$ cat src/rtl/spi_byte_sequencer.sv
// Host-side front end for the SPI byte master: TX FIFO -> one start per byte,
// received bytes collected in an RX FIFO with first-word fall-through.
module spi_byte_sequencer #(
  parameter int FIFO_DEPTH = 8,
  parameter int LVL_W      = $clog2(FIFO_DEPTH) + 1
) (
  input  logic             clk,
  input  logic             reset_n,
  input  logic             enable,
  input  logic             flush,
  input  logic             tx_valid,
  input  logic [7:0]       tx_byte,
  output logic             tx_ready,
  output logic             rx_valid,
  output logic [7:0]       rx_byte,
  input  logic             rx_ready,
  output logic [LVL_W-1:0] tx_level,
  output logic [LVL_W-1:0] rx_level,
  output logic             idle,
  output logic [15:0]      xfer_count,
  output logic             master_start,
  output logic [7:0]       master_tx_data,
  input  logic             master_busy,
  input  logic             master_done,
  input  logic [7:0]       master_rx_data
);

  // state     | meaning
  // IDLE      | no transfer in flight, waiting for a byte and RX space
  // ISSUE     | start pulse high for this one cycle
  // WAIT_BUSY | waiting for the master to report busy
  // WAIT_DONE | waiting for the master's done pulse
  typedef enum logic [1:0] {IDLE, ISSUE, WAIT_BUSY, WAIT_DONE} state_t;

  localparam int PTR_W = $clog2(FIFO_DEPTH);
  localparam logic [LVL_W-1:0] FULL = LVL_W'(FIFO_DEPTH);

  state_t           state;
  logic [7:0]       tx_mem [FIFO_DEPTH];
  logic [7:0]       rx_mem [FIFO_DEPTH];
  logic [PTR_W-1:0] tx_wr_ptr, tx_rd_ptr, rx_wr_ptr, rx_rd_ptr;
  logic             flush_seen;
  logic             tx_push, rx_pop, rx_push, issue, done_acc;

  assign tx_ready = (tx_level != FULL) && !flush;
  assign tx_push  = tx_valid && tx_ready;
  assign rx_valid = (rx_level != '0);
  assign rx_pop   = rx_valid && rx_ready;
  assign rx_byte  = rx_mem[rx_rd_ptr];
  assign idle     = (state == IDLE) && (tx_level == '0);

  assign issue    = (state == IDLE) && enable && (tx_level != '0) &&
                    (rx_level != FULL) && !master_busy && !flush;
  assign done_acc = ((state == WAIT_BUSY) || (state == WAIT_DONE)) && master_done;
  // A flush anywhere inside the transfer discards its received byte.
  assign rx_push  = done_acc && !flush && !flush_seen;

  always_ff @(posedge clk) begin
    if (tx_push) tx_mem[tx_wr_ptr] <= tx_byte;
    if (rx_push) rx_mem[rx_wr_ptr] <= master_rx_data;
  end

  always_ff @(posedge clk or negedge reset_n) begin
    if (!reset_n) begin
      tx_wr_ptr <= '0;
      tx_rd_ptr <= '0;
      tx_level  <= '0;
      rx_wr_ptr <= '0;
      rx_rd_ptr <= '0;
      rx_level  <= '0;
    end else if (flush) begin
      tx_wr_ptr <= '0;
      tx_rd_ptr <= '0;
      tx_level  <= '0;
      rx_wr_ptr <= '0;
      rx_rd_ptr <= '0;
      rx_level  <= '0;
    end else begin
      if (tx_push) tx_wr_ptr <= tx_wr_ptr + 1'b1;
      if (issue)   tx_rd_ptr <= tx_rd_ptr + 1'b1;
      tx_level <= tx_level + LVL_W'(tx_push) - LVL_W'(issue);
      if (rx_push) rx_wr_ptr <= rx_wr_ptr + 1'b1;
      if (rx_pop)  rx_rd_ptr <= rx_rd_ptr + 1'b1;
      rx_level <= rx_level + LVL_W'(rx_push) - LVL_W'(rx_pop);
    end
  end

  always_ff @(posedge clk or negedge reset_n) begin
    if (!reset_n) begin
      state          <= IDLE;
      master_start   <= 1'b0;
      master_tx_data <= '0;
      xfer_count     <= '0;
      flush_seen     <= 1'b0;
    end else begin
      master_start <= 1'b0;
      if (done_acc) xfer_count <= xfer_count + 16'd1;
      if (issue) flush_seen <= 1'b0;
      else if (flush && (state != IDLE)) flush_seen <= 1'b1;
      case (state)
        IDLE: begin
          if (issue) begin
            state          <= ISSUE;
            master_start   <= 1'b1;
            master_tx_data <= tx_mem[tx_rd_ptr];
          end
        end
        ISSUE: state <= WAIT_BUSY;
        WAIT_BUSY: begin
          if (master_done)      state <= IDLE;
          else if (master_busy) state <= WAIT_DONE;
        end
        WAIT_DONE: if (master_done) state <= IDLE;
        default: state <= IDLE;
      endcase
    end
  end

endmodule

$ cat config.mk
export PLATFORM = asap7
export DESIGN_NAME = spi_byte_sequencer
export DESIGN_NICKNAME = d
export VERILOG_FILES = /design/src/rtl/spi_byte_sequencer.sv
export SDC_FILE = /design/constraint.sdc
export NUM_CORES = 1
export LEC_CHECK = 0
export BUFFER_PORTS_ARGS = -buffer_cell BUFx2_ASAP7_75t_R
export CAP_MARGIN = 40
export CORE_MARGIN = 1
export CORE_UTILIZATION = 50
export CORNER = TC
export CTS_CLUSTER_SIZE = 8
export DETAILED_ROUTE_END_ITERATION = 16
export PLACE_DENSITY = 0.74
export RECOVER_POWER = 50
export SETUP_SLACK_MARGIN = 2.0
export SLEW_MARGIN = 20
export SYNTH_ARGS = -nofsm -noshare
export SYNTH_HDL_FRONTEND = slang
export SYNTH_SLANG_ARGS = --single-unit
$ cat constraint.sdc
# times in ps, capacitances in fF
create_clock -name clk -period 395 [get_ports clk]
set_input_delay 98.75 -clock clk [delete_from_list [all_inputs] [get_ports clk]]
set_output_delay 98.75 -clock clk [all_outputs]
set_load 5 [all_outputs]
==> out/metrics.cfg, run 1 <==
[power]
p_leak_nw = 122
pwr-share-comb_pct = 38.1
power_density_nw_per_um2 = 14200
clockPowerShare_pct = 23.5
power_mw = 1.98
power.share.sequential_pct = 38.4
vdd_drop_max_mv = 6.14
switching_share_pct = 33.8
p_int_mw = 1.31
switchingPower_uw = 668

[final_layout]
layout.nets = 1067
final_core_util_pct = 57.8
instances_no_fill = 1168
area_growth_pct = 12.8
fill_cells = 1219
register_area_um2 = 55.5
antenna_cells = 0
multi_input_area_um2 = 57.2
drive_gt1_share_pct = 31.2

[timing]
fmax_mhz = 2400
clock_skew_ps = 7.62
tightest_slew_ps = 216
slew_violations = 0
rsz0062_at_grt = yes
final.setup.tns_ps = -158
maxSlewHeadroom_pct = 32.6
hold_viol = 0
fin_crit_sh_pct = 105
setup_viol = 8
fin_crit_ps = 416
fin_ws_ps = -21.3

[placed_design]
hpwl_mm = 1.43
gp_congestion = 0.546
placed_cells = 1129
port_buffers = 67
pre_cts_ws_ps = 23.5

[worst_hold_path]
min_path_type = in2reg

[route]
drc = 0
wl_m4_um = 204
vias = 8063
first_iter_violations = 156
drtAntennaViolNets = 0
wirelength_mm = 2.26
wl_per_cell_um = 1.94
m2Wirelength_um = 896
m3RoutedLength_mm = 1.11
dr.pass1.iters = 4
vias_per_cell = 6.90

[die]
die_h_um = 17.7
start_util_pct = 51.3
placementRows = 57
die_area_um2 = 314
coreArea_um2 = 241
pin_count = 68
die_w_um = 17.7

[clock_network]
cts_tree = built
postCtsHoldBufs = 0
cts_sinks = 176
clk_latency_ps = 87
ctsHtreeMaxLevel = 4
root_buffer = BUFx4
clk_pin_slew_worst_paths_ps = 19
cts-buffers-inserted = 17
cts.path.max_buffers = 2

[grt]
grt_overflow = 0
grt_max_degree = 67
grt_usage_pct = 8.82
grt_pass1_wl_mm = 3.66
grt_pass1_vias = 7441

[synth]
netlist_instances = 936
synthXorXnorAreaFrac_pct = 3.40
synth_area_per_cell_um2 = 0.132
synthSimpleGateAreaFrac_pct = 22.6
synth_comb_area_leader = simple AND/OR/NAND/NOR gates
syn_area_um2 = 124
synth-compound-area-share_pct = 20.0
synth_fa_ha_area_share_pct = 0.330
synth_seq_area_share_pct = 44.9
ys_seq_elements = 176
synth_cell_types = 37
yosysWarnings = 1

[status]
violations = negative setup slack
outcome = finished, violations left

[worst_setup_path]
cp_max_fo = 8
worstSetupPathType = reg2out
cp.arrival_ps = 318
cp.required_ps = 296
endpoint_kind = output pin
start_kind = flop

[run]
cap_violations = 0

## flip-flops by register name, indices dropped and copies added (netlist names)
signal / flops
tx_wr_ptr: 3
state: 2
xfer_count: 16
master_tx_data: 8
rx_wr_ptr: 3
flush_seen: 1
tx_rd_ptr: 3
master_start: 1
rx_rd_ptr: 3
tx_mem: 64
rx_mem: 64
rx_level: 4
tx_level: 4
## stage by stage
stage               hold slack (ps)  area (um2)
floorplan                      64.2         126
global placement               65.4         131
detailed placement             65.2         131
CTS                            28.8         139
global route                   26.8         139
finish                         31.3         139
## per-layer routing
metal | GRT usage, % | part of all wire [%]
M2 | 21.1 | 40
M3 | 17.8 | 49
M4 | 2.03 | 9.0
M5 | 2.12 | 2.3
M6 | 0 | 0
M7 | 0 | 0
## timing repair
action | 4_1_cts | 5_1_grt
gates resized for setup | 45 | 3
setup buffers | 1 | 0
setup endpoints to repair | 8 | 8
pin swaps | 0 | 2
gates cloned | 6 | 0
## cell usage in the layout (no fill, tap or decap), drive strengths merged, types with 13 or more instances in the layout
cell	synthesis	layout
NOR2	60	60
TIEHI	1	48
OR4	17	17
AO21	78	78
OR3	37	37
XNOR2	25	25
DFFHQN	128	128
BUF	63	122
AND2	13	13
OA211	56	56
OA21	92	92
DFFASRHQN	48	48
INV	117	124
AND3	22	22
NAND2	144	144
## worst max-delay path: stages (launching register included)
cell	delay [ps]
DFFASRHQNx1	60
BUFx6f	28
BUFx12f	25
NAND2x1	8
OA211x2	34
AO21x1	24
OA21x2	27
BUFx6f	20
## cells by family after synthesis
group | Yosys count
DFF | 176
and+or+nand+nor | 310
other | 1
adders and majority gates | 2
buffers and inverters | 180
xor gates and xnor gates | 26
AOI/OAI and AO/OA | 241
## cells in the mapped netlist
cell type      n  area [um2]
OR2x6          1       0.175
AO221x1        1       0.146
XOR2x2         1       0.160
AOI211x1       1       0.175
OR4x2          3       0.350
AO211x2        1       0.233
AOI21x1        2       0.233
INVx1        116        5.07
BUFx3         18        1.57
TIEHIx1        1      0.0437
AND5x1         2       0.233
INVx2          1      0.0583
AND4x1         6       0.612
OR5x1          3       0.350
OR3x1         37        3.24
XNOR2x2       23        3.69
OAI21x1        8       0.933
BUFx4f         5       0.583
OR2x2          3       0.262
AO21x1        78        6.82
AND3x1        22        1.92
FAx1           2       0.408
BUFx2         32        2.33
NAND2x1      144        12.6
XNOR2x1        2       0.350
NAND3x1        1       0.160
DFFASRHQNx1   48        18.2
AO32x1         1       0.117
AOI22x1        1       0.146
OA21x2        92        9.39
OA211x2       56        6.53
NOR2x1        60        5.25
BUFx6f         8        1.17
NOR3x1         1       0.160
OR4x1         14        1.43
DFFHQNx1     128        37.3
AND2x2        13        1.14
## final cells by class
class,instances,share of cell area (%)
clock buffers,20,2.96
clock inverters,12,1.73
inverters,117,3.68
multi-input cells,579,41.1
flip-flops and latches,176,39.8
well taps,114,2.39
tie cells,48,1.51
repair buffers,102,6.85
## worst paths after layout
path | startpoint | end | slack, ps | cells after the start
setup reg to reg | tx_level[2] | tx_level[2] | 41 | 8
setup / recovery | rx_rd_ptr[1] | rx_byte[4] | -21 | 7
hold / removal | flush | rx_level[1] | 31 | 2
max in group asynchronous | reset_n | rx_wr_ptr[1] | 288 | 1
min in group asynchronous | reset_n | xfer_count[15] | 51 | 1
hold reg to reg | tx_mem[6][6] | tx_mem[6][6] | 66 | 2
## power by group through the flow
stage | sequential (mW) | clock [mW] | combinational, mW
finish | 0.758 | 0.465 | 0.753
global placement | 0.773 | 0 | 0.698
detailed placement | 0.774 | 0 | 0.703
global route | 0.765 | 0.484 | 0.785
floorplan | 0.760 | 0 | 0.599
CTS | 0.758 | 0.468 | 0.753
Note: power is estimated with default switching activity, not from simulation.
==> inputs of run 2 (changes only) <==
Settings changed: CORE_ASPECT_RATIO from default to 1.25.
==> out/metrics.cfg, run 2 (same netlist as run 1, synthesis figures left out) <==
[clock_network]
cts-buffers-inserted = 17
ctsHtreeMaxLevel = 4
cts.path.max_buffers = 2
root_buffer = BUFx4
cts_sinks = 176
postCtsHoldBufs = 0
cts_tree = built
clk_latency_ps = 88
clk_pin_slew_worst_paths_ps = 21

[worst_setup_path]
timing.rr.end = tx_level[2]
r2r_slack_ps = 51
endpoint_kind = output pin
cp_max_fo = 6
r2r_start = tx_level[0]
reg2reg_depth = 8
cp.required_ps = 296
cp.arrival_ps = 321
start_kind = flop
worstSetupPathType = reg2out

[die]
die_h_um = 19.6
start_util_pct = 51.1
pin_count = 68
coreArea_um2 = 242
die_w_um = 16.1
placementRows = 64
die_area_um2 = 314

[timing]
fin_ws_ps = -24.6
fin_crit_ps = 420
setup_viol = 8
final.setup.tns_ps = -182
hold_viol = 0
clock_skew_ps = 6.92
tightest_slew_ps = 218
slew_violations = 0
fin_crit_sh_pct = 106
rsz0062_at_grt = yes
maxSlewHeadroom_pct = 31.8
fmax_mhz = 2380

[grt]
grt_pass1_vias = 7335
grt_use_m2_pct = 18.2
grt_use_m4_pct = 1.91
grt_overflow = 0
grt.m3_usage_pct = 19.8
grt_max_degree = 67
grt_pass1_wl_mm = 3.59
busiest_layer = M3
grt_usage_pct = 8.81

[final_layout]
layout_common_cells = 143 x NAND2x1, 128 x DFFHQNx1, 116 x INVx1, 92 x OA21x2, 78 x AO21x1
antenna_cells = 0
largestRegisters = rx_mem x64, tx_mem x64, xfer_count x16
drive_gt1_share_pct = 31.3
layout.nets = 1069
area_growth_pct = 13.1
fill_cells = 1227
final_common_cell = NAND2x1

[run]
cap_violations = 0

[route]
drtAntennaViolNets = 0
dr.pass1.iters = 4
vias_per_cell = 6.89
wl_per_cell_um = 1.92
drc = 0
first_iter_violations = 174
vias = 8160
wirelength_mm = 2.27

[power]
power_density_nw_per_um2 = 14300
power_mw = 1.99
p_leak_nw = 121
vdd_drop_max_mv = 4.06

[worst_hold_path]
min_from = master_rx_data[4]
hold_path_end = rx_mem[6][4]
hold_depth = 2
min_path_type = in2reg

[placed_design]
gp_congestion = 0.562
port_buffers = 67
hpwl_mm = 1.55

[status]
violations = negative setup slack
outcome = finished, violations left

-- run 2: changes by cell type in the layout (fill, tap and decap cells not counted), sizes merged --
cell	previous run	this run
CKINVDC	5	4
BUF	122	125
-- run 2: metrics by stage --
step	hold slack, ps	worst slack (ps)	instance area, um2	utilization (%)	instances
after global placement	65.4	20.1	131	54.4	1146
after floorplan	64.2	29.8	126	-	983
final	43.8	-24.6	140	57.8	1184
after CTS	44.2	-21.6	140	57.9	1183
after detailed placement	65.3	17.3	131	54.4	1146
after global routing	40.0	-33.4	140	57.8	1184
-- run 2: routing by layer --
| metal | part of all wire (%) | wire length [um] |
|---|---|---|
| M2 | 36 | 820 |
| M3 | 54 | 1230 |
| M4 | 6.7 | 152 |
| M5 | 3.0 | 67 |
| M6 | 0 | 0 |
| M7 | 0 | 0 |
-- run 2: power by group --
group	total (mW)	internal, mW	switching [mW]
combinational	0.746	0.391	0.355
clock	0.491	0.263	0.228
sequential	0.755	0.669	0.0866
-- run 2: cell type report --
class | count | area, um2 | area share (%)
inverter | 117 | 5.13 | 3.67
clock inverter | 11 | 2.14 | 1.53
sequential | 176 | 55.5 | 39.7
multi-input combinational | 579 | 57.2 | 40.9
tap | 128 | 3.73 | 2.67
clock buffer | 21 | 4.56 | 3.27
timing repair buffer | 104 | 9.33 | 6.68
tie | 48 | 2.10 | 1.50
-- run 2: how the worst max path moves through the flow --
stage            startpoint     endpoint  slack [ps]
6_report       rx_rd_ptr[1]   rx_byte[3]         -25
2_1_floorplan         flush  tx_level[2]          30
3_3_place_gp          flush  tx_level[2]          20
3_5_place_dp          flush  tx_level[2]          17
5_1_grt        rx_rd_ptr[1]   rx_byte[1]         -33
4_1_cts        rx_rd_ptr[1]   rx_byte[1]         -22
-- run 2: timing repair --
item,CTS,global route
setup buffers,1,0
pin swaps,4,4
gates resized for setup,34,2
endpoints found under the setup margin,8,8
gates cloned,4,1
-- run 2: worst max-delay path, cell delays in order, from the launching register on --
cell         delay (ps)
DFFASRHQNx1          65
BUFx6f               30
BUFx12f              23
NAND2x1               8
OA211x2              34
OR3x1                33
OA21x2               21
BUFx6f               19
==> inputs of run 3 (changes only) <==
Settings changed: REMOVE_ABC_BUFFERS from default to 1.
==> out/metrics.cfg, run 3 (same netlist as run 1, synthesis figures left out) <==
[final_layout]
layout_common_cells = 141 x NAND2x1, 128 x DFFHQNx1, 116 x INVx1, 92 x OA21x2, 78 x AO21x1
largestRegisters = rx_mem x64, tx_mem x64, xfer_count x16
drive_gt1_share_pct = 31.6
instances_no_fill = 1185
post-route-cell-area_um2 = 140
final_common_cell = NAND2x1
area_growth_pct = 13.1
layout.nets = 1070
antenna_cells = 0

[worst_setup_path]
critPathMaxStageDelay_ps = 65
critPathSlowestCell = DFFASRHQNx1
cp.arrival_ps = 316
crit_family = compound AO/OA/AOI/OAI gates
path_buf_inv = 3
worstSetupPathType = reg2out
cp.required_ps = 296
cp_cell_sequence = BUFx3 > BUFx16f > NAND2x1 > OA211x2 > AO21x1 > OA21x2 > BUFx6f
reg2reg_depth = 8
r2r_start = tx_level[2]
cp_max_fo = 13
endpoint_kind = output pin
timing.rr.end = tx_level[2]
start_kind = flop
r2r_slack_ps = 42

[timing]
clock_skew_ps = 5.82
tightest_slew_ps = 226
fin_crit_ps = 415
fmax_mhz = 2410
fin_crit_sh_pct = 105
slew_violations = 0
fin_ws_ps = -20.1
final.setup.tns_ps = -153
rsz0062_at_grt = yes
setup_viol = 8
maxSlewHeadroom_pct = 29.3
hold_viol = 0
hold_slack_ps = 44.4

[grt]
grt_pass1_wl_mm = 3.64
grt_usage_pct = 8.88
busiest_layer = M3
grt_use_m4_pct = 1.85
grt_use_m2_pct = 19.0
grt_max_degree = 67
grt.m3_usage_pct = 19.4
grt_pass1_vias = 7464
grt_overflow = 0

[route]
vias_per_cell = 6.80
drc = 0
first_iter_violations = 116
dr.pass1.iters = 4
vias = 8055
wl_per_cell_um = 1.91
wirelength_mm = 2.26
drtAntennaViolNets = 0

[clock_network]
clk_latency_ps = 86
cts.path.max_buffers = 2
postCtsHoldBufs = 0
ctsHtreeMaxLevel = 4
cts_sinks = 176
root_buffer = BUFx4
cts_tree = built
cts-buffers-inserted = 17
clk_pin_slew_worst_paths_ps = 18

[worst_hold_path]
hold_depth = 2
min_from = tx_byte[3]
hold_path_end = tx_mem[0][3]
min_path_type = in2reg

[placed_design]
gp_congestion = 0.537
placed_cells = 1146
hpwl_mm = 1.46
post_dp_cell_area_um2 = 131
port_buffers = 67
pre_cts_ws_ps = 27.6

[die]
start_util_pct = 51.1
die_area_um2 = 314
coreArea_um2 = 242
die_h_um = 19.6
die_w_um = 16.1
pin_count = 68
placementRows = 64

[power]
power.share.sequential_pct = 38.3
switchingPower_uw = 656
vdd_drop_max_mv = 4.12
power_density_nw_per_um2 = 14100
p_int_mw = 1.32
pwr-share-comb_pct = 38.0
clockPowerShare_pct = 23.7
p_leak_nw = 121
switching_share_pct = 33.2

[run]
cap_violations = 0

[status]
outcome = finished, violations left
violations = negative setup slack

## run 3: cell type report
cell class | instances | area (um2)
Fill cell | 1235 | 102
Multi-Input combinational cell | 579 | 57.3
Sequential cell | 176 | 55.5
Timing Repair Buffer | 105 | 9.56
Inverter | 117 | 5.13
Clock buffer | 23 | 4.55
Tap cell | 128 | 3.73
Tie cell | 48 | 2.10
Clock inverter | 9 | 1.82
## run 3: per-layer routing
metal  share of wire, %  routed length, um
M7                    0                  0
M3                   53               1200
M5                  3.1                 70
M2                   37                834
M4                  6.9                156
M6                    0                  0
## run 3: power groups by stage
stage	clock, mW	sequential (mW)	combinational [mW]
after floorplan	0	0.788	0.574
after global placement	0	0.773	0.701
after detailed placement	0	0.773	0.705
after CTS	0.472	0.757	0.754
after global routing	0.487	0.764	0.783
final	0.468	0.757	0.751
## run 3: timing repair
action                     CTS  global route
setup buffers                3             0
gates cloned                 4             0
setup endpoints to repair    8             8
gates resized for setup     44             2
pin swaps                    3             5
## run 3: metrics by stage
step           util (%)  total power [mW]
2_1_floorplan         -              1.36
3_3_place_gp       54.4              1.47
3_5_place_dp       54.4              1.48
4_1_cts            57.9              1.98
5_1_grt            57.8              2.03
6_report           57.8              1.98
## run 3: how the worst max path moves through the flow
| stage | from | end | cells after the start |
|---|---|---|---|
| CTS | rx_rd_ptr[1] | rx_byte[4] | 7 |
| floorplan | rx_rd_ptr[1] | rx_byte[0] | 4 |
| detailed placement | flush | tx_level[2] | 9 |
| global route | rx_rd_ptr[1] | rx_byte[4] | 7 |
| global placement | flush | tx_level[2] | 9 |
| finish | rx_rd_ptr[1] | rx_byte[4] | 7 |
